===== src/rtl/sdram_port_arbiter_pkg.sv =====
`default_nettype none
// ============================================================================
// Module  : sdram_port_arbiter_pkg
// Brief   : Owner encodings, FSM states and ack decode shared by the arbiter.
// Revision: 1.0  initial release
// ============================================================================
package sdram_port_arbiter_pkg;

  localparam logic [1:0] c_OWNER_NONE = 2'd0;
  localparam logic [1:0] c_OWNER_VGA  = 2'd1;
  localparam logic [1:0] c_OWNER_CPU  = 2'd2;
  localparam logic [1:0] c_OWNER_AUX  = 2'd3;

  typedef enum logic [1:0] {
    ST_IDLE = 2'd0,
    ST_BUSY = 2'd1,
    ST_DONE = 2'd2
  } arb_state_t;

  // Ack vector ordering is {aux, cpu, vga}.
  function automatic logic [2:0] owner_to_ack(input logic [1:0] owner);
    case (owner)
      c_OWNER_VGA: owner_to_ack = 3'b001;
      c_OWNER_CPU: owner_to_ack = 3'b010;
      c_OWNER_AUX: owner_to_ack = 3'b100;
      default:     owner_to_ack = 3'b000;
    endcase
  endfunction

endpackage
`default_nettype wire


===== src/rtl/sdram_port_arbiter_select.sv =====
`default_nettype none
// ============================================================================
// Module  : sdram_port_arbiter_select
// Brief   : Combinational winner pick: vga first unless starving the low pair,
//           cpu/aux alternate on ties.
// Revision: 1.0  initial release
// ============================================================================
module sdram_port_arbiter_select
  import sdram_port_arbiter_pkg::*;
(
  input  logic       i_vga_req,
  input  logic       i_cpu_req,
  input  logic       i_aux_req,
  input  logic       i_last_low_aux,
  input  logic       i_starve,
  output logic       o_any_req,
  output logic [1:0] o_winner
);

  logic       w_low_pend;
  logic [1:0] w_low_pick;

  assign w_low_pend = i_cpu_req | i_aux_req;
  assign o_any_req  = i_vga_req | w_low_pend;

  always_comb begin
    w_low_pick = c_OWNER_CPU;
    if (i_cpu_req && i_aux_req) begin
      w_low_pick = i_last_low_aux ? c_OWNER_CPU : c_OWNER_AUX;
    end else if (i_aux_req) begin
      w_low_pick = c_OWNER_AUX;
    end

    o_winner = c_OWNER_NONE;
    if (i_vga_req && !i_starve) begin
      o_winner = c_OWNER_VGA;
    end else if (w_low_pend) begin
      o_winner = w_low_pick;
    end
  end

endmodule
`default_nettype wire


===== src/rtl/sdram_port_arbiter.sv =====
`default_nettype none
// ============================================================================
// Module  : sdram_port_arbiter
// Brief   : Shares one SDRAM controller port between vga, cpu and aux with a
//           single word in flight and a starvation guard on vga priority.
// Revision: 1.0  initial release
// ============================================================================
module sdram_port_arbiter
  import sdram_port_arbiter_pkg::*;
#(
  parameter int ADDR_W       = 24,
  parameter int DATA_W       = 16,
  parameter int STARVE_LIMIT = 8
) (
  input  logic              clk,
  input  logic              reset_in,
  input  logic              vga_req,
  input  logic [ADDR_W-1:0] vga_addr,
  input  logic              vga_wr,
  input  logic [DATA_W-1:0] vga_wdata,
  input  logic [1:0]        vga_bytesel,
  output logic              vga_ack,
  input  logic              cpu_req,
  input  logic [ADDR_W-1:0] cpu_addr,
  input  logic              cpu_wr,
  input  logic [DATA_W-1:0] cpu_wdata,
  input  logic [1:0]        cpu_bytesel,
  output logic              cpu_ack,
  input  logic              aux_req,
  input  logic [ADDR_W-1:0] aux_addr,
  input  logic              aux_wr,
  input  logic [DATA_W-1:0] aux_wdata,
  input  logic [1:0]        aux_bytesel,
  output logic              aux_ack,
  output logic [DATA_W-1:0] rdata,
  output logic              sd_req,
  output logic [ADDR_W-1:0] sd_addr,
  output logic              sd_wr,
  output logic [DATA_W-1:0] sd_wdata,
  output logic [1:0]        sd_bytesel,
  input  logic              sd_ack,
  input  logic [DATA_W-1:0] sd_rdata,
  output logic [1:0]        owner
);

  localparam logic [7:0] c_STARVE_LIMIT = 8'(STARVE_LIMIT);

  arb_state_t        r_state;
  arb_state_t        w_state_nxt;
  logic              w_grant_en;
  logic              w_any_req;
  logic              w_low_pend;
  logic              w_starve;
  logic [1:0]        w_winner;
  logic [1:0]        r_owner;
  logic [7:0]        r_starve_cnt;
  logic              r_last_low_aux;
  logic [2:0]        w_ack;

  logic [ADDR_W-1:0] w_sel_addr;
  logic              w_sel_wr;
  logic [DATA_W-1:0] w_sel_wdata;
  logic [1:0]        w_sel_bytesel;

  logic [ADDR_W-1:0] r_sd_addr;
  logic              r_sd_wr;
  logic [DATA_W-1:0] r_sd_wdata;
  logic [1:0]        r_sd_bytesel;
  logic [DATA_W-1:0] r_rdata;

  assign w_low_pend = cpu_req | aux_req;
  assign w_starve   = w_low_pend && (r_starve_cnt == c_STARVE_LIMIT);

  sdram_port_arbiter_select u_select (
    .i_vga_req      (vga_req),
    .i_cpu_req      (cpu_req),
    .i_aux_req      (aux_req),
    .i_last_low_aux (r_last_low_aux),
    .i_starve       (w_starve),
    .o_any_req      (w_any_req),
    .o_winner       (w_winner)
  );

  always_ff @(posedge clk or negedge reset_in) begin
    if (!reset_in) begin
      r_state <= ST_IDLE;
    end else begin
      r_state <= w_state_nxt;
    end
  end

  always_comb begin
    w_state_nxt = r_state;
    w_grant_en  = 1'b0;
    case (r_state)
      ST_IDLE: begin
        if (w_any_req) begin
          w_grant_en  = 1'b1;
          w_state_nxt = ST_BUSY;
        end
      end
      ST_BUSY: begin
        if (sd_ack) begin
          w_state_nxt = ST_DONE;
        end
      end
      ST_DONE: w_state_nxt = ST_IDLE;
      default: w_state_nxt = ST_IDLE;
    endcase
  end

  always_comb begin
    w_sel_addr    = '0;
    w_sel_wr      = 1'b0;
    w_sel_wdata   = '0;
    w_sel_bytesel = 2'b00;
    case (w_winner)
      c_OWNER_VGA: begin
        w_sel_addr    = vga_addr;
        w_sel_wr      = vga_wr;
        w_sel_wdata   = vga_wdata;
        w_sel_bytesel = vga_bytesel;
      end
      c_OWNER_CPU: begin
        w_sel_addr    = cpu_addr;
        w_sel_wr      = cpu_wr;
        w_sel_wdata   = cpu_wdata;
        w_sel_bytesel = cpu_bytesel;
      end
      c_OWNER_AUX: begin
        w_sel_addr    = aux_addr;
        w_sel_wr      = aux_wr;
        w_sel_wdata   = aux_wdata;
        w_sel_bytesel = aux_bytesel;
      end
      default: begin
        w_sel_addr    = '0;
        w_sel_wr      = 1'b0;
        w_sel_wdata   = '0;
        w_sel_bytesel = 2'b00;
      end
    endcase
  end

  // Controller-facing fields only move at grant so they stay quiet between words.
  always_ff @(posedge clk or negedge reset_in) begin
    if (!reset_in) begin
      r_sd_addr    <= '0;
      r_sd_wr      <= 1'b0;
      r_sd_wdata   <= '0;
      r_sd_bytesel <= 2'b00;
      r_owner      <= c_OWNER_NONE;
    end else if (w_grant_en) begin
      r_sd_addr    <= w_sel_addr;
      r_sd_wr      <= w_sel_wr;
      r_sd_wdata   <= w_sel_wdata;
      r_sd_bytesel <= w_sel_bytesel;
      r_owner      <= w_winner;
    end else if (r_state == ST_DONE) begin
      r_owner      <= c_OWNER_NONE;
    end
  end

  always_ff @(posedge clk or negedge reset_in) begin
    if (!reset_in) begin
      r_rdata <= '0;
    end else if ((r_state == ST_BUSY) && sd_ack) begin
      r_rdata <= sd_rdata;
    end
  end

  // Counts vga wins while cpu/aux wait; at the limit the low pair gets one turn.
  always_ff @(posedge clk or negedge reset_in) begin
    if (!reset_in) begin
      r_starve_cnt   <= 8'd0;
      r_last_low_aux <= 1'b1;
    end else begin
      if (!w_low_pend) begin
        r_starve_cnt <= 8'd0;
      end else if (w_grant_en) begin
        if (w_winner == c_OWNER_VGA) begin
          if (r_starve_cnt != c_STARVE_LIMIT) begin
            r_starve_cnt <= r_starve_cnt + 8'd1;
          end
        end else begin
          r_starve_cnt <= 8'd0;
        end
      end
      if (w_grant_en && (w_winner == c_OWNER_CPU)) begin
        r_last_low_aux <= 1'b0;
      end else if (w_grant_en && (w_winner == c_OWNER_AUX)) begin
        r_last_low_aux <= 1'b1;
      end
    end
  end

  assign w_ack = (r_state == ST_DONE) ? owner_to_ack(r_owner) : 3'b000;

  assign vga_ack    = w_ack[0];
  assign cpu_ack    = w_ack[1];
  assign aux_ack    = w_ack[2];
  assign rdata      = r_rdata;
  assign sd_req     = (r_state == ST_BUSY);
  assign sd_addr    = r_sd_addr;
  assign sd_wr      = r_sd_wr;
  assign sd_wdata   = r_sd_wdata;
  assign sd_bytesel = r_sd_bytesel;
  assign owner      = r_owner;

endmodule
`default_nettype wire

===== config.mk =====
export PLATFORM = ihp-sg13g2
export DESIGN_NAME = sdram_port_arbiter
export DESIGN_NICKNAME = d
export VERILOG_FILES = /design/src/rtl/sdram_port_arbiter_pkg.sv /design/src/rtl/sdram_port_arbiter_select.sv /design/src/rtl/sdram_port_arbiter.sv
export SDC_FILE = /design/constraint.sdc
export NUM_CORES = 1
export LEC_CHECK = 0
export ABC_CLOCK_PERIOD_IN_PS = 1080
export BUFFER_PORTS_ARGS = -buffer_cell sg13g2_buf_2
export CAP_MARGIN = 5
export CORE_ASPECT_RATIO = 1.4
export CORE_MARGIN = 20
export CORE_UTILIZATION = 32
export CTS_CLUSTER_SIZE = 7
export DETAILED_ROUTE_END_ITERATION = 8
export GPL_ROUTABILITY_DRIVEN = 0
export PLACE_DENSITY = 0.59
export REMOVE_ABC_BUFFERS = 1
export SYNTH_ARGS = -nofsm -noshare
export SYNTH_HDL_FRONTEND = slang
export SYNTH_SLANG_ARGS = --single-unit

===== constraint.sdc =====
create_clock -name clk -period 1.08 [get_ports clk]
set_input_delay 0.216 -clock clk [delete_from_list [all_inputs] [get_ports clk]]
set_output_delay 0.216 -clock clk [all_outputs]
set_load 0.05 [all_outputs]

===== ihp-sg13g2_excerpts/config.mk =====
# Some lines of ihp-sg13g2/config.mk
# The design's config.mk overrides what is set with ?=.
export DONT_USE_CELLS += \
sg13g2_lgcp_1 \
sg13g2_sighold \
sg13g2_slgcp_1 \
sg13g2_dfrbp_2
export MIN_ROUTING_LAYER    ?= Metal2
export MAX_ROUTING_LAYER    ?= Metal5

===== ihp-sg13g2_excerpts/tech.lef =====
# Some lines of ihp-sg13g2/lef/sg13g2_tech.lef
LAYER Metal2
  TYPE ROUTING ;
  DIRECTION VERTICAL ;
  PITCH 0.48 ;
  WIDTH 0.20 ;
END Metal2
LAYER Metal3
  TYPE ROUTING ;
  DIRECTION HORIZONTAL ;
  PITCH 0.42 ;
  WIDTH 0.20 ;
END Metal3
LAYER Metal4
  TYPE ROUTING ;
  DIRECTION VERTICAL ;
  PITCH 0.48 ;
  WIDTH 0.20 ;
END Metal4
LAYER Metal5
  TYPE ROUTING ;
  DIRECTION HORIZONTAL ;
  PITCH 0.42 ;
  WIDTH 0.20 ;
END Metal5
# Some lines of ihp-sg13g2/lef/sg13g2_stdcell.lef
SITE CoreSite
  CLASS CORE ;
  SIZE 0.48 BY 3.78 ;
END CoreSite

===== ihp-sg13g2_excerpts/setRC.tcl =====
# Some lines of ihp-sg13g2/setRC.tcl
# kohm/um and pF/um, for estimates until the routed wires are extracted.
set_layer_rc -layer Metal2 -resistance 2.53519E-03 -capacitance 1.69121E-04
set_layer_rc -layer Metal3 -resistance 1.54329E-03 -capacitance 1.82832E-04
set_layer_rc -layer Metal4 -resistance 6.31424E-04 -capacitance 1.66454E-04
set_layer_rc -layer Metal5 -resistance 6.84051E-04 -capacitance 8.57431E-05
set_wire_rc -signal -resistance 2.07259E-03 -capacitance 1.73072E-04
set_wire_rc -clock -resistance 2.48603E-03 -capacitance 1.44812E-04

===== ihp-sg13g2_excerpts/cells.lib =====
/* Parts of the Liberty data used for synthesis and timing (excerpt, values as in the source).
   Cells: for some kinds of gate, the type with the most instances after synthesis of the first run.
   It also covers part of the worst setup path after layout of the first run. Some of that path's
   arcs have their delay table, with only the index points near the path's slews and loads.
   Everything else is left out. */
/* ihp-sg13g2/lib/sg13g2_stdcell_typ_1p20V_25C.lib */
library (sg13g2_stdcell_typ_1p20V_25C) {
  delay_model : table_lookup;
  capacitive_load_unit (1,pf);
  leakage_power_unit : "1pW";
  time_unit : "1ns";
  voltage_unit : "1V";
  nom_temperature : 25;
  nom_voltage : 1.2;
  operating_conditions (sg13g2_stdcell_typ_1p20V_25C) {
    process : 1;
    temperature : 25;
    voltage : 1.2;
  }
  lu_table_template (TIMING_DELAY_7x7ds1) {
    variable_1 : input_net_transition;
    variable_2 : total_output_net_capacitance;
  }
  cell (sg13g2_a21oi_2) {
    area : 14.5152;
    pin (Y) {
      direction : "output";
      function : "!((A1*A2)+B1)";
      max_capacitance : 0.6;
      timing () {
        related_pin : "A1";
        timing_sense : negative_unate;
        timing_type : combinational;
        cell_rise (TIMING_DELAY_7x7ds1) {
          index_1 ("0.0186, 0.0966");
          index_2 ("0.001, 0.0468");
          values ( \
            "0.0426892, 0.17852", \
            "0.0672979, 0.210893" \
          );
        }
      }
    }
    pin (A1) {
      direction : "input";
      capacitance : 0.00581304;
    }
    pin (A2) {
      direction : "input";
      capacitance : 0.00608028;
    }
    pin (B1) {
      direction : "input";
      capacitance : 0.00564011;
    }
  }
  cell (sg13g2_a22oi_1) {
    area : 10.8486;
    cell_leakage_power : 138.865;
    pin (Y) {
      direction : "output";
      function : "!((A1*A2)+(B1*B2))";
      max_capacitance : 0.3;
    }
    pin (A1) {
      direction : "input";
      capacitance : 0.00310361;
    }
    pin (A2) {
      direction : "input";
      capacitance : 0.00309569;
    }
    pin (B1) {
      direction : "input";
      capacitance : 0.00303787;
    }
    pin (B2) {
      direction : "input";
      capacitance : 0.00301539;
    }
  }
  cell (sg13g2_buf_8) {
    area : 23.5872;
    pin (X) {
      direction : "output";
      function : "A";
      max_capacitance : 2.4;
      timing () {
        related_pin : "A";
        timing_sense : positive_unate;
        timing_type : combinational;
        cell_rise (TIMING_DELAY_7x7ds1) {
          index_1 ("0.174, 0.3294, 0.6408");
          index_2 ("0.001, 0.1872");
          values ( \
            "0.118276, 0.194256", \
            "0.153844, 0.234287", \
            "0.202884, 0.292883" \
          );
        }
      }
    }
    pin (A) {
      direction : "input";
      capacitance : 0.00856578;
    }
  }
  cell (sg13g2_dfrbpq_1) {
    area : 48.9888;
    cell_leakage_power : 510.516;
    pin (Q) {
      direction : "output";
      function : "IQ";
      max_capacitance : 0.3;
      timing () {
        related_pin : "CLK";
        timing_sense : non_unate;
        timing_type : rising_edge;
        cell_fall (TIMING_DELAY_7x7ds1) {
          index_1 ("0.0186, 0.0966");
          index_2 ("0.001, 0.0234");
          values ( \
            "0.154285, 0.209118", \
            "0.191894, 0.246853" \
          );
        }
      }
    }
    pin (CLK) {
      direction : "input";
      capacitance : 0.00276968;
    }
    pin (D) {
      direction : "input";
      capacitance : 0.00141962;
    }
    pin (RESET_B) {
      direction : "input";
      capacitance : 0.00508666;
    }
    ff (IQ,IQN) {
      clear : "RESET_B'";
      clocked_on : "CLK";
      next_state : "D";
    }
  }
  cell (sg13g2_nand2_1) {
    area : 7.2576;
    cell_leakage_power : 81.2456;
    pin (Y) {
      direction : "output";
      function : "!(A*B)";
      max_capacitance : 0.3;
    }
    pin (A) {
      direction : "input";
      capacitance : 0.00288593;
    }
    pin (B) {
      direction : "input";
      capacitance : 0.00297812;
    }
  }
  cell (sg13g2_nand3_1) {
    area : 9.072;
    pin (Y) {
      direction : "output";
      function : "!(A*B*C)";
      max_capacitance : 0.3;
      timing () {
        related_pin : "A";
        timing_sense : negative_unate;
        timing_type : combinational;
        cell_fall (TIMING_DELAY_7x7ds1) {
          index_1 ("0.0966, 0.174");
          index_2 ("0.001, 0.0234");
          values ( \
            "0.0694206, 0.217081", \
            "0.0856332, 0.252329" \
          );
        }
      }
    }
    pin (A) {
      direction : "input";
      capacitance : 0.00287977;
    }
    pin (B) {
      direction : "input";
      capacitance : 0.00300949;
    }
    pin (C) {
      direction : "input";
      capacitance : 0.00297917;
    }
  }
  cell (sg13g2_nor4_2) {
    area : 21.7728;
    pin (Y) {
      direction : "output";
      function : "!(A+B+C+D)";
      max_capacitance : 0.6;
      timing () {
        related_pin : "A";
        timing_sense : negative_unate;
        timing_type : combinational;
        cell_rise (TIMING_DELAY_7x7ds1) {
          index_1 ("0.0186, 0.0966");
          index_2 ("0.001, 0.0468, 0.078");
          values ( \
            "0.111204, 0.386114, 0.570494", \
            "0.13666, 0.41212, 0.597162" \
          );
        }
      }
    }
    pin (A) {
      direction : "input";
      capacitance : 0.00575888;
    }
    pin (B) {
      direction : "input";
      capacitance : 0.00571716;
    }
    pin (C) {
      direction : "input";
      capacitance : 0.00567206;
    }
    pin (D) {
      direction : "input";
      capacitance : 0.00553397;
    }
  }
}

# Use of the excerpt's cells after synthesis of the first run
# synth_cells_by_type
lib_cell,count,total_area_um2
a22oi_1,86,933.0
dfrbpq_1,72,3527.2
nand2_1,37,268.5
buf_8,6,141.5
nand3_1,5,45.4
a21oi_2,4,58.1
nor4_2,1,21.8
types not in the excerpt (18),135,1328.1
total,346,6323.6

# Slew, load and delay along the final worst setup path of the first run
# With extracted wires. A load is pins plus wire; the timer also models wire resistance, so a delay can differ from the table's value at that load.
# layout_launch
kind,register to register
launch_clock_arrival_ns,0.2877
# layout_arcs
lib_cell,arc,edges,input_wire_delay_ns,in_slew_ns,fanout,load_cap_pF,arc_delay_ns,t_out_ns
dfrbpq_1,CLK to Q,rise to fall,0.0000,0.0269,2,0.0095,0.1791,0.4668
nor4_2,A to Y,fall to rise,0.0000,0.0378,2,0.0074,0.1559,0.6227
nand3_1,A to Y,rise to fall,0.0000,0.1230,2,0.0057,0.1073,0.7301
buf_2,A to X,fall to fall,0.0000,0.0875,4,0.0208,0.1200,0.8501
a21oi_2,A1 to Y,fall to rise,0.0002,0.0450,5,0.0402,0.1689,1.0192
buf_8,A to X,rise to rise,0.0005,0.1891,6,0.0252,0.1316,1.1513
a22oi_1,A1 to Y,rise to fall,0.0002,0.0335,1,0.0068,0.0755,1.2271
a22oi_1,B2 to Y,fall to rise,0.0001,0.0649,1,0.0052,0.0910,1.3182
# layout_capture
arrival_ns,1.3182
t_required_ns,1.2333
slack_ns,-0.0849

==> results.sh, run 1 <==
export IMPL_synth_area_leader_cell="dfrbpq_1"
export IMPL_crit_top_cell="a22oi_1"
export IMPL_grt_pass1_wl_mm=28.42
export IMPL_worstSetupStartpointType="flip-flop"
export IMPL_yosys_warnings=1
export IMPL_cpMaxStageDelayCell="dfrbpq_1"
export IMPL_slew_violations=0
export IMPL_skew_ns=0.005326
export IMPL_status="complete, but fails checks"
export IMPL_p_leak_nw=659.6
export IMPL_hold_viol=0
export IMPL_r2r_end="sd_wdata[14]"
export IMPL_r2r_slack_ns=-0.08
export IMPL_r2r_start="r_starve_cnt[6]"
export IMPL_std_cell_rows=43
export IMPL_cts_buffers=17
export IMPL_cts_root_buffer="buf_8"
export IMPL_p_switching_mw=4.729
export IMPL_n_tap_cell=0
export IMPL_p_int_mw=9.522
export IMPL_cp_cell_sequence="nor4_2 -> nand3_1 -> buf_2 -> a21oi_2 -> buf_8 -> a22oi_1 -> a22oi_1"
export IMPL_drive_gt1_share_pct=46.21
export IMPL_routedWlPerCell_um=29.37
export IMPL_drv_fanout=1
export IMPL_holdWs_ns=0.09234
export IMPL_mostFrequentLayoutCells="229 x buf_2, 86 x a22oi_1, 70 x dfrbpq_1, 53 x buf_1, 32 x nand2_1"
export IMPL_drc_errors=0
export IMPL_ir_drop_mv=20.72
export IMPL_grt_start_max_net_pins=17
export IMPL_ys_seq_area_share_pct=55.78
export IMPL_cp_required_ns=1.23
export IMPL_setup_viol=45
export IMPL_clk_pin_slew_ns=0.03
export IMPL_tns_ns=-2.021
export IMPL_drt_vias_per_instance=5.630
export IMPL_ys_top_cells_by_area="dfrbpq_1 56%, a22oi_1 15%, mux2_1 4.6%, nand2_1 4.2%, a21oi_1 3.3%"
export IMPL_powerDensity_nw_per_um2=1410
export IMPL_die_x_um=158.8
export IMPL_path_max_fanout=6
export IMPL_clk_path_buf_depth=2
export IMPL_vias=3716
export IMPL_worstMarginPinSlew_ns=0.2407
export IMPL_fin_crit_sh_pct=107.9
export IMPL_io_buffers=215
export IMPL_ys_ff_latch=72
export IMPL_worstHoldStart="sd_ack"
export IMPL_hold_depth=2
export IMPL_cts_hold_buf=0
export IMPL_die_y_um=206.4
export IMPL_hold_end="r_state[0]"
export IMPL_clock_fmax_ghz=0.8584
export IMPL_synthDistinctLibCells=25
export IMPL_fillers=1107
export IMPL_syn_mean_instance_area_sq_um=18.29
export IMPL_failed_checks="max-fanout violations, negative setup slack"
export IMPL_seq_power_share_pct=39.7
export IMPL_maxCapViolations=0
export IMPL_clock_latency_ns=0.29
export IMPL_grt_pass1_vias=3873
export IMPL_syn_inst=346
export IMPL_io_pins=216
export IMPL_rsz0062_at_grt="true"
export IMPL_layout_cells_most_common="buf_2"
export IMPL_cts_tree="done"
export IMPL_yosys_area_share_xor_xnor_pct=1.607
export IMPL_start_util_pct=32.83
export IMPL_dr_first_iter_drc_count=116
export IMPL_utilization_pct=52.46
export IMPL_cp_data_arrival_time_ns=1.32
export IMPL_p_comb_share_pct=38.2
export IMPL_hp_class="in -> reg"
export IMPL_synthMuxAreaShare_pct=4.591
export IMPL_post_route_min_period_ns=1.165
export IMPL_synth_comb_area_leader="compound AO/OA/AOI/OAI gates"
export IMPL_yosys_area_share_simple_pct=11.65
export IMPL_netlist_area_leader_share_pct=55.78
export IMPL_power_mw=14.25
export IMPL_cts_htree_levels=4
export IMPL_dieArea_sq_um=32780
export IMPL_r2r_cells=7
export IMPL_grt_antenna_before_repair=0
export IMPL_layout_setup_ws_ns=-0.08494
export IMPL_ys_flop_type="dfrbpq_1"
export IMPL_hpwl_mm=16.01
export IMPL_slew_headroom_pct=90.40
export IMPL_antennaDiodeCount=0
export IMPL_grt_ovfl_total=0
export IMPL_max_stage_delay_ns=0.18
export IMPL_nets=805
export IMPL_clock_sinks=72
export IMPL_grt_total_usage_pct=7.900
export IMPL_syn_to_final_growth_pct=59.79
export IMPL_swShare_pct=33.18
export IMPL_synth_compound_area_share_pct=19.66
export IMPL_netlist_area_sq_um=6327
export IMPL_wl_mm=19.39
export IMPL_core_sq_um=19270
export IMPL_clockPowerShare_pct=22.1
export IMPL_dr_pass1_iters=4
export IMPL_critPathKind="reg -> reg"
export IMPL_endpoint_kind="flip-flop"
export IMPL_ant_nets=0
stage by stage:
stage | instances | setup WS, ns | cell area (sq um)
2_1_floorplan | 321 | -0.7519 | 6017
3_3_place_gp | 615 | -0.07577 | 8891
3_5_place_dp | 616 | -0.1064 | 8898
4_1_cts | 648 | -0.07626 | 9899
5_1_grt | 660 | -0.1557 | 10110
6_report | 660 | -0.08494 | 10110
per-layer routing:
layer / wire [um] / vias to the layer above / track usage, %
Metal4: 253 / 0 / 0
Metal2: 10300 / 1712 / 19.85
Metal3: 8830 / 66 / 12.67
Metal5: 0 / - / 0
Metal1: - / 1938 / -
worst max path at each step:
stage,startpoint,endpoint,cells past startpoint
2_1_floorplan,cpu_req,sd_addr[0],4
3_3_place_gp,cpu_req,sd_addr[23],8
3_5_place_dp,vga_req,sd_addr[21],7
4_1_cts,r_starve_cnt[4],sd_wdata[14],7
5_1_grt,r_starve_cnt[6],sd_addr[5],8
6_report,r_starve_cnt[6],sd_wdata[14],7
sequential cells by signal, summed over array words and instances, names as in the netlist:
name and flops:
r_starve_cnt 8, rdata 16, sd_addr 24, sd_wr 1, sd_wdata 16, r_state 2, r_last_low_aux 1, owner 2
sd_bytesel 2
kinds of logic (layout without fill, tap and decap cells):
family,Yosys count,after routing
compound gates,117,117
xor+xnor,7,7
buf+inv,46,360
flops,72,72
mux,16,16
simple gates,88,88
power groups by stage:
stage | logic (mW) | clock network (mW) | registers, mW
detailed placement | 5.16 | 0 | 5.66
global route | 5.77 | 3.32 | 5.76
finish | 5.44 | 3.15 | 5.66
CTS | 5.29 | 3.21 | 5.67
global placement | 5.13 | 0 | 5.65
floorplan | 1.36 | 0 | 7.39
cell usage after synthesis (6+ instances only):
master    instances
nor2_1           14
nand2b_1         20
a21oi_1          23
mux2_1           16
buf_8             6
inv_1            21
nand2_1          37
a22oi_1          86
dfrbpq_1         72
buf_1            11
repair_timing:
action / in CTS / in global routing
hold endpoints to repair: 0 / 0
setup buffers: 8 / 12
endpoints found under the setup margin: 48 / 72
gates resized for setup: 27 / 19
pin swaps: 60 / 43
critical path, delay by kind of cell (launching register included):
kind | cells | cell delay, ns
compound gates | 3 | 0.34
buf+inv | 2 | 0.25
simple gates | 2 | 0.27
flops | 1 | 0.18
final cells by class:
type                            count  area (sq um)  area share [%]
Sequential cell                    72          3531           34.92
Timing Repair Buffer              314          3228           31.93
Multi-Input combinational cell    228          2444           24.17
Clock buffer                       17         749.3           7.412
Inverter                           21         114.3           1.131
Clock inverter                      8         43.55          0.4307
No activity file was read; power rests on OpenSTA's default activity.
==> run 2: changes to the inputs <==
--- a/config.mk
+++ b/config.mk
@@ -14,8 +14,9 @@
 export CTS_CLUSTER_SIZE = 7
 export DETAILED_ROUTE_END_ITERATION = 8
 export GPL_ROUTABILITY_DRIVEN = 0
-export PLACE_DENSITY = 0.59
+export PLACE_DENSITY = 0.58
 export REMOVE_ABC_BUFFERS = 1
 export SYNTH_ARGS = -nofsm -noshare
 export SYNTH_HDL_FRONTEND = slang
+export SYNTH_HIERARCHICAL = 1
 export SYNTH_SLANG_ARGS = --single-unit
==> run 2 against run 1 <==
The run still ends with max-fanout violations, negative setup slack unresolved. Combinational power decreased by 2%. Setup slack got worse by 0.35 ns. Via count increased by 5.1%. Power decreased by 1.5%. Clock skew decreased by 0.0013 ns. Sequential cell count unchanged. Design area increased by 11%. Count of clock-buffer cells in the layout unchanged. Routed wire length increased by 3.1%. Hold slack got worse by 0.0052 ns. Sequential share of layout area decreased by 3.3 points.
==> results.sh, run 2 <==
export IMPL_slew_violations=0
export IMPL_ys_flop_type="dfrbpq_1"
export IMPL_clock_sinks=72
export IMPL_stdcell_area_sq_um=11180
export IMPL_place_area_sq_um=9658
export IMPL_die_x_um=162.6
export IMPL_antennaDiodeCount=0
export IMPL_skew_ns=0.004053
export IMPL_dr_first_iter_drc_count=189
export IMPL_path_max_fanout=8
export IMPL_core_sq_um=20360
export IMPL_wl_mm=19.98
export IMPL_post_route_min_period_ns=1.513
export IMPL_synth_area_leader_cell="dfrbpq_1"
export IMPL_netlist_area_sq_um=6739
export IMPL_drv_fanout=1
export IMPL_grt_ovfl_total=0
export IMPL_ant_nets=0
export IMPL_fin_crit_sh_pct=140.1
export IMPL_cts_buffers=17
export IMPL_layout_setup_ws_ns=-0.4333
export IMPL_nets=850
export IMPL_tns_ns=-20.63
export IMPL_grt_pass1_wl_mm=29.78
export IMPL_netlist_area_leader_share_pct=52.36
export IMPL_synthDistinctLibCells=25
export IMPL_synth_most_common_cell="dfrbpq_1"
export IMPL_ys_top_cells_by_area="dfrbpq_1 52%, mux2_1 16%, a22oi_1 7.6%, o21ai_1 7.5%, nand2_1 6.4%"
export IMPL_syn_inst=369
export IMPL_grt_antenna_before_repair=0
export IMPL_grt_start_max_net_pins=17
export IMPL_synth_top_cells_by_count="72 x dfrbpq_1, 60 x mux2_1, 59 x nand2_1"
export IMPL_std_cell_rows=44
export IMPL_layout_cells_most_common="buf_2"
export IMPL_clk_pin_slew_ns=0.03
export IMPL_clk_path_buf_depth=2
export IMPL_drc_errors=0
export IMPL_cts_hold_buf=0
export IMPL_power_mw=14.04
export IMPL_cts_htree_levels=4
export IMPL_wl_metal4_um=423
export IMPL_post_place_ws_ns=-0.6452
export IMPL_endpoint_kind="flip-flop"
export IMPL_syn_mean_instance_area_sq_um=18.26
export IMPL_ys_ff_latch=72
export IMPL_die_y_um=211.7
export IMPL_cts_root_buffer="buf_8"
export IMPL_hpwl_mm=16.14
export IMPL_worstSetupStartpointType="flip-flop"
export IMPL_maxCapViolations=0
export IMPL_grt_pass1_vias=4181
export IMPL_status="complete, but fails checks"
export IMPL_drt_vias_per_instance=5.542
export IMPL_worstMarginPinSlew_ns=0.1877
export IMPL_drt_metal2_wl_mm=10.70
export IMPL_largest_register_ffs=24
export IMPL_vias=3907
export IMPL_clock_fmax_ghz=0.6608
export IMPL_dr_pass1_iters=4
export IMPL_route_metal3_wl_mm=8.856
export IMPL_dieArea_sq_um=34430
export IMPL_n_tap_cell=0
export IMPL_cp_data_arrival_time_ns=1.69
export IMPL_ir_drop_mv=33.99
export IMPL_hold_viol=0
export IMPL_rsz0062_at_grt="true"
export IMPL_cts_tree="done"
export IMPL_ys_seq_area_share_pct=52.36
export IMPL_io_pins=216
export IMPL_slew_headroom_pct=92.52
export IMPL_cp_required_ns=1.25
export IMPL_io_buffers=215
export IMPL_mostFrequentLayoutCells="230 x buf_2, 69 x dfrbpq_1, 60 x mux2_1, 59 x buf_1, 57 x nand2_1"
export IMPL_drive_gt1_share_pct=45.11
export IMPL_hp_class="in -> reg"
export IMPL_failed_checks="max-fanout violations, negative setup slack"
export IMPL_start_util_pct=33.10
export IMPL_grt_total_usage_pct=7.764
export IMPL_syn_to_final_growth_pct=65.91
export IMPL_powerDensity_nw_per_um2=1256
export IMPL_routedWlPerCell_um=28.34
export IMPL_clock_latency_ns=0.29
export IMPL_setup_viol=57
export IMPL_critPathKind="reg -> reg"
export IMPL_p_leak_nw=680.2
export IMPL_yosys_warnings=4
-- run 2: changes by cell type after synthesis, sizes merged, moves of 3 or more --
cell / change
nand2: +22
nor2: -5
inv: -12
o21ai: +54
nor3: +4
a22oi: -39
a21oi: -24
nand2b: -17
or2: -3
mux2: +44
buf: +4
xor2: -5
-- run 2: worst max-delay path: stages (launching register included) --
cell and delay, ns:
dfrbpq_2 0.19, nor4_2 0.14, nand4_1 0.16, nor2_1 0.12, nor2b_2 0.05, nor2_1 0.05
buf_2 0.09, buf_8 0.10, buf_16 0.08, buf_16 0.07, mux2_1 0.17, a22oi_1 0.10
o21ai_1 0.07
-- run 2: repair_timing --
action | in CTS | in global routing
setup endpoints to repair | 58 | 58
pin swaps | 23 | 35
setup buffers | 25 | 11
gates resized for setup | 47 | 19
-- run 2: logic make-up (layout without fill, tap and decap cells) --
family,Yosys count,count (layout),share of synthesized area [%]
AOI/OAI and AO/OA,108,108,15.89
buffers and inverters,38,374,4.444
DFF,72,72,52.36
muxes,60,60,16.16
and+or+nand+nor,91,91,11.15
-- run 2: final timing paths --
kind	from	end	slack (ns)	cells after the start
worst max-delay path	r_starve_cnt[7]	sd_wdata[12]	-0.43	12
worst min-delay path	sd_ack	r_state[0]	0.09	2
worst max register to register	r_starve_cnt[7]	sd_wdata[12]	-0.43	12
worst min register to register	sd_addr[23]	sd_addr[23]	0.28	2
max in group asynchronous	reset_in	sd_addr[13]	0.61	3
min in group asynchronous	reset_in	sd_wr	0.19	1
-- run 2: final cells by class --
type	instances	area [sq um]
repair buffers	340	3837
clock inverters	8	43.55
inverters	9	54.43
fillers	1121	9177
clock buffers	17	749.3
multi-input cells	259	2963
flip-flops and latches	72	3533
-- run 2: metal layers --
metal / part of all wire, % / up-vias / global-route usage (%)
Metal2: 54 / 1762 / 19.25
Metal1: - / 2063 / -
Metal5: 0 / - / 0
Metal4: 2.1 / 0 / 0.09182
Metal3: 44 / 82 / 12.45
-- run 2: report_power, final --
part	switching [mW]	internal (mW)
registers	0.390	5.15
clock network	0.925	2.23
logic	3.20	2.14
total	4.52	9.52
-- run 2: metrics by stage --
step	util [%]	hold slack (ns)	cells
CTS	54.00	0.06867	696
detailed placement	47.44	0.2761	647
global route	54.92	0.07019	705
finish	54.92	0.08719	705
floorplan	-	0.2625	340
global placement	47.44	0.2714	647
==> run 3: changes to the inputs <==
--- a/config.mk
+++ b/config.mk
@@ -15,6 +15,7 @@
 export DETAILED_ROUTE_END_ITERATION = 8
 export GPL_ROUTABILITY_DRIVEN = 0
 export PLACE_DENSITY = 0.58
+export RECOVER_POWER = 100
 export REMOVE_ABC_BUFFERS = 1
 export SYNTH_ARGS = -nofsm -noshare
 export SYNTH_HDL_FRONTEND = slang
==> run 3 against run 2 <==
The run still ends with max-fanout violations, negative setup slack unresolved. Critical path depth stayed put. Sequential share of layout area is 0.62 points higher. Die area stayed put. Via count is 0.13% lower. Largest cell class unchanged. Clock skew is 0.0010 ns lower.
==> results.sh, run 3 (synthesis results as in run 2) <==
export IMPL_clk_pin_slew_ns=0.03
export IMPL_critPathKind="reg -> reg"
export IMPL_r2r_slack_ns=-0.43
export IMPL_nets=850
export IMPL_die_y_um=211.7
export IMPL_cp_required_ns=1.25
export IMPL_cts_buffers=17
export IMPL_n_tap_cell=0
export IMPL_syn_to_final_growth_pct=62.63
export IMPL_drive_gt1_share_pct=34.47
export IMPL_routedWlPerCell_um=28.30
export IMPL_dr_first_iter_drc_count=172
export IMPL_p_leak_nw=682.8
export IMPL_skew_ns=0.003005
export IMPL_fin_crit_sh_pct=140.2
export IMPL_drv_fanout=1
export IMPL_r2r_start="r_starve_cnt[7]"
export IMPL_antennaDiodeCount=0
export IMPL_worstHoldStart="sd_ack"
export IMPL_grt_start_max_net_pins=17
export IMPL_clk_path_buf_depth=2
export IMPL_hold_end="r_state[0]"
export IMPL_drt_vias_per_instance=5.535
export IMPL_post_route_min_period_ns=1.514
export IMPL_r2r_cells=12
export IMPL_dr_pass1_iters=4
export IMPL_dieArea_sq_um=34430
export IMPL_std_cell_rows=44
export IMPL_status="complete, but fails checks"
export IMPL_hold_viol=0
export IMPL_layout_setup_ws_ns=-0.4339
export IMPL_grt_antenna_before_repair=0
export IMPL_drc_errors=0
export IMPL_r2r_end="sd_wdata[12]"
export IMPL_fillers=1162
export IMPL_hold_depth=2
export IMPL_clock_sinks=72
export IMPL_endpoint_kind="flip-flop"
export IMPL_rsz0062_at_grt="true"
export IMPL_clock_latency_ns=0.29
export IMPL_ir_drop_mv=26.48
export IMPL_layout_cells_most_common="buf_2"
export IMPL_setup_viol=58
export IMPL_grt_total_usage_pct=7.764
export IMPL_tns_ns=-20.62
export IMPL_worstMarginPinSlew_ns=0.3009
export IMPL_powerDensity_nw_per_um2=1253
export IMPL_largest_register_ffs=24
export IMPL_cts_tree="done"
export IMPL_grt_pass1_vias=4181
export IMPL_ant_nets=0
export IMPL_vias=3902
export IMPL_grt_ovfl_total=0
export IMPL_start_util_pct=33.10
export IMPL_die_x_um=162.6
export IMPL_maxCapViolations=0
export IMPL_grt_pass1_wl_mm=29.78
export IMPL_slew_headroom_pct=88.00
export IMPL_path_max_fanout=8
export IMPL_io_pins=216
export IMPL_mostFrequentLayoutCells="164 x buf_2, 132 x buf_1, 70 x dfrbpq_1, 60 x mux2_1, 57 x nand2_1"
export IMPL_cts_root_buffer="buf_8"
export IMPL_cts_hold_buf=0
export IMPL_slew_violations=0
export IMPL_wl_mm=19.95
export IMPL_failed_checks="max-fanout violations, negative setup slack"
export IMPL_io_buffers=215
export IMPL_cp_data_arrival_time_ns=1.68
export IMPL_hpwl_mm=16.14
export IMPL_core_sq_um=20360
export IMPL_cts_htree_levels=4
export IMPL_hp_class="in -> reg"
export IMPL_clock_fmax_ghz=0.6605
export IMPL_worstSetupStartpointType="flip-flop"
export IMPL_power_mw=13.73
-- run 3: changes by cell type in the layout (fill, tap and decap cells not counted), moves of 2 or more --
cell	delta
buf_1	+73
buf_8	-5
buf_2	-66
buf_4	-2
-- run 3: worst max-delay path by stage --
stage / start / to / slack (ns) / cells past startpoint
3_3_place_gp: r_starve_cnt[4] / sd_addr[10] / -0.62 / 11
2_1_floorplan: r_starve_cnt[4] / sd_addr[0] / -2.52 / 8
4_1_cts: r_starve_cnt[7] / sd_addr[22] / -0.44 / 12
5_1_grt: r_starve_cnt[7] / sd_addr[14] / -0.56 / 12
3_5_place_dp: r_starve_cnt[4] / sd_addr[9] / -0.65 / 11
6_report: r_starve_cnt[7] / sd_wdata[12] / -0.43 / 12
-- run 3: routing by layer --
layer | vias up | wire length [um] | part of all wire, % | GRT usage [%]
Metal4 | 2 | 523 | 2.6 | 0.09182
Metal1 | 2058 | - | - | -
Metal5 | - | 18 | 0.090 | 0
Metal3 | 92 | 8837 | 44 | 12.45
Metal2 | 1750 | 10570 | 53 | 19.25
-- run 3: power by group --
| part | switching (mW) | internal [mW] |
|---|---|---|
| Clock | 0.918 | 2.23 |
| Combinational | 3.19 | 1.87 |
| Sequential | 0.374 | 5.14 |
| Total | 4.48 | 9.24 |
-- run 3: through the flow --
step | utilization (%) | cell area (sq um) | std cells | setup slack [ns] | hold WS [ns]
finish | 53.83 | 10960 | 705 | -0.4339 | 0.08842
global route | 53.83 | 10960 | 705 | -0.5566 | 0.07020
CTS | 54.00 | 10990 | 696 | -0.4428 | 0.06867
detailed placement | 47.44 | 9658 | 647 | -0.6452 | 0.2761
global placement | 47.44 | 9658 | 647 | -0.6177 | 0.2714
floorplan | - | 6488 | 340 | -2.524 | 0.2625
-- run 3: what timing repair did --
item,in CTS,in global routing
resized for setup,47,19
endpoints found under the setup margin,58,58
pin swaps,23,35
setup buffers,25,11
-- run 3: final cells by class --
class / instances / area, sq um / area share, %
clock buffers: 17 / 749.3 / 6.838
clock inverters: 8 / 43.55 / 0.3974
multi-input cells: 259 / 2959 / 27.00
repair buffers: 340 / 3622 / 33.05
flip-flops and latches: 72 / 3531 / 32.22
inverters: 9 / 54.43 / 0.4967
-- run 3: critical path, cell delays in order, from the launching register on --
cell and delay (ns):
dfrbpq_2 0.19, nor4_2 0.14, nand4_1 0.16, nor2_1 0.11, nor2b_2 0.05, nor2_1 0.05
buf_2 0.09, buf_8 0.10, buf_16 0.08, buf_16 0.07, mux2_1 0.17, a22oi_1 0.10
o21ai_1 0.07
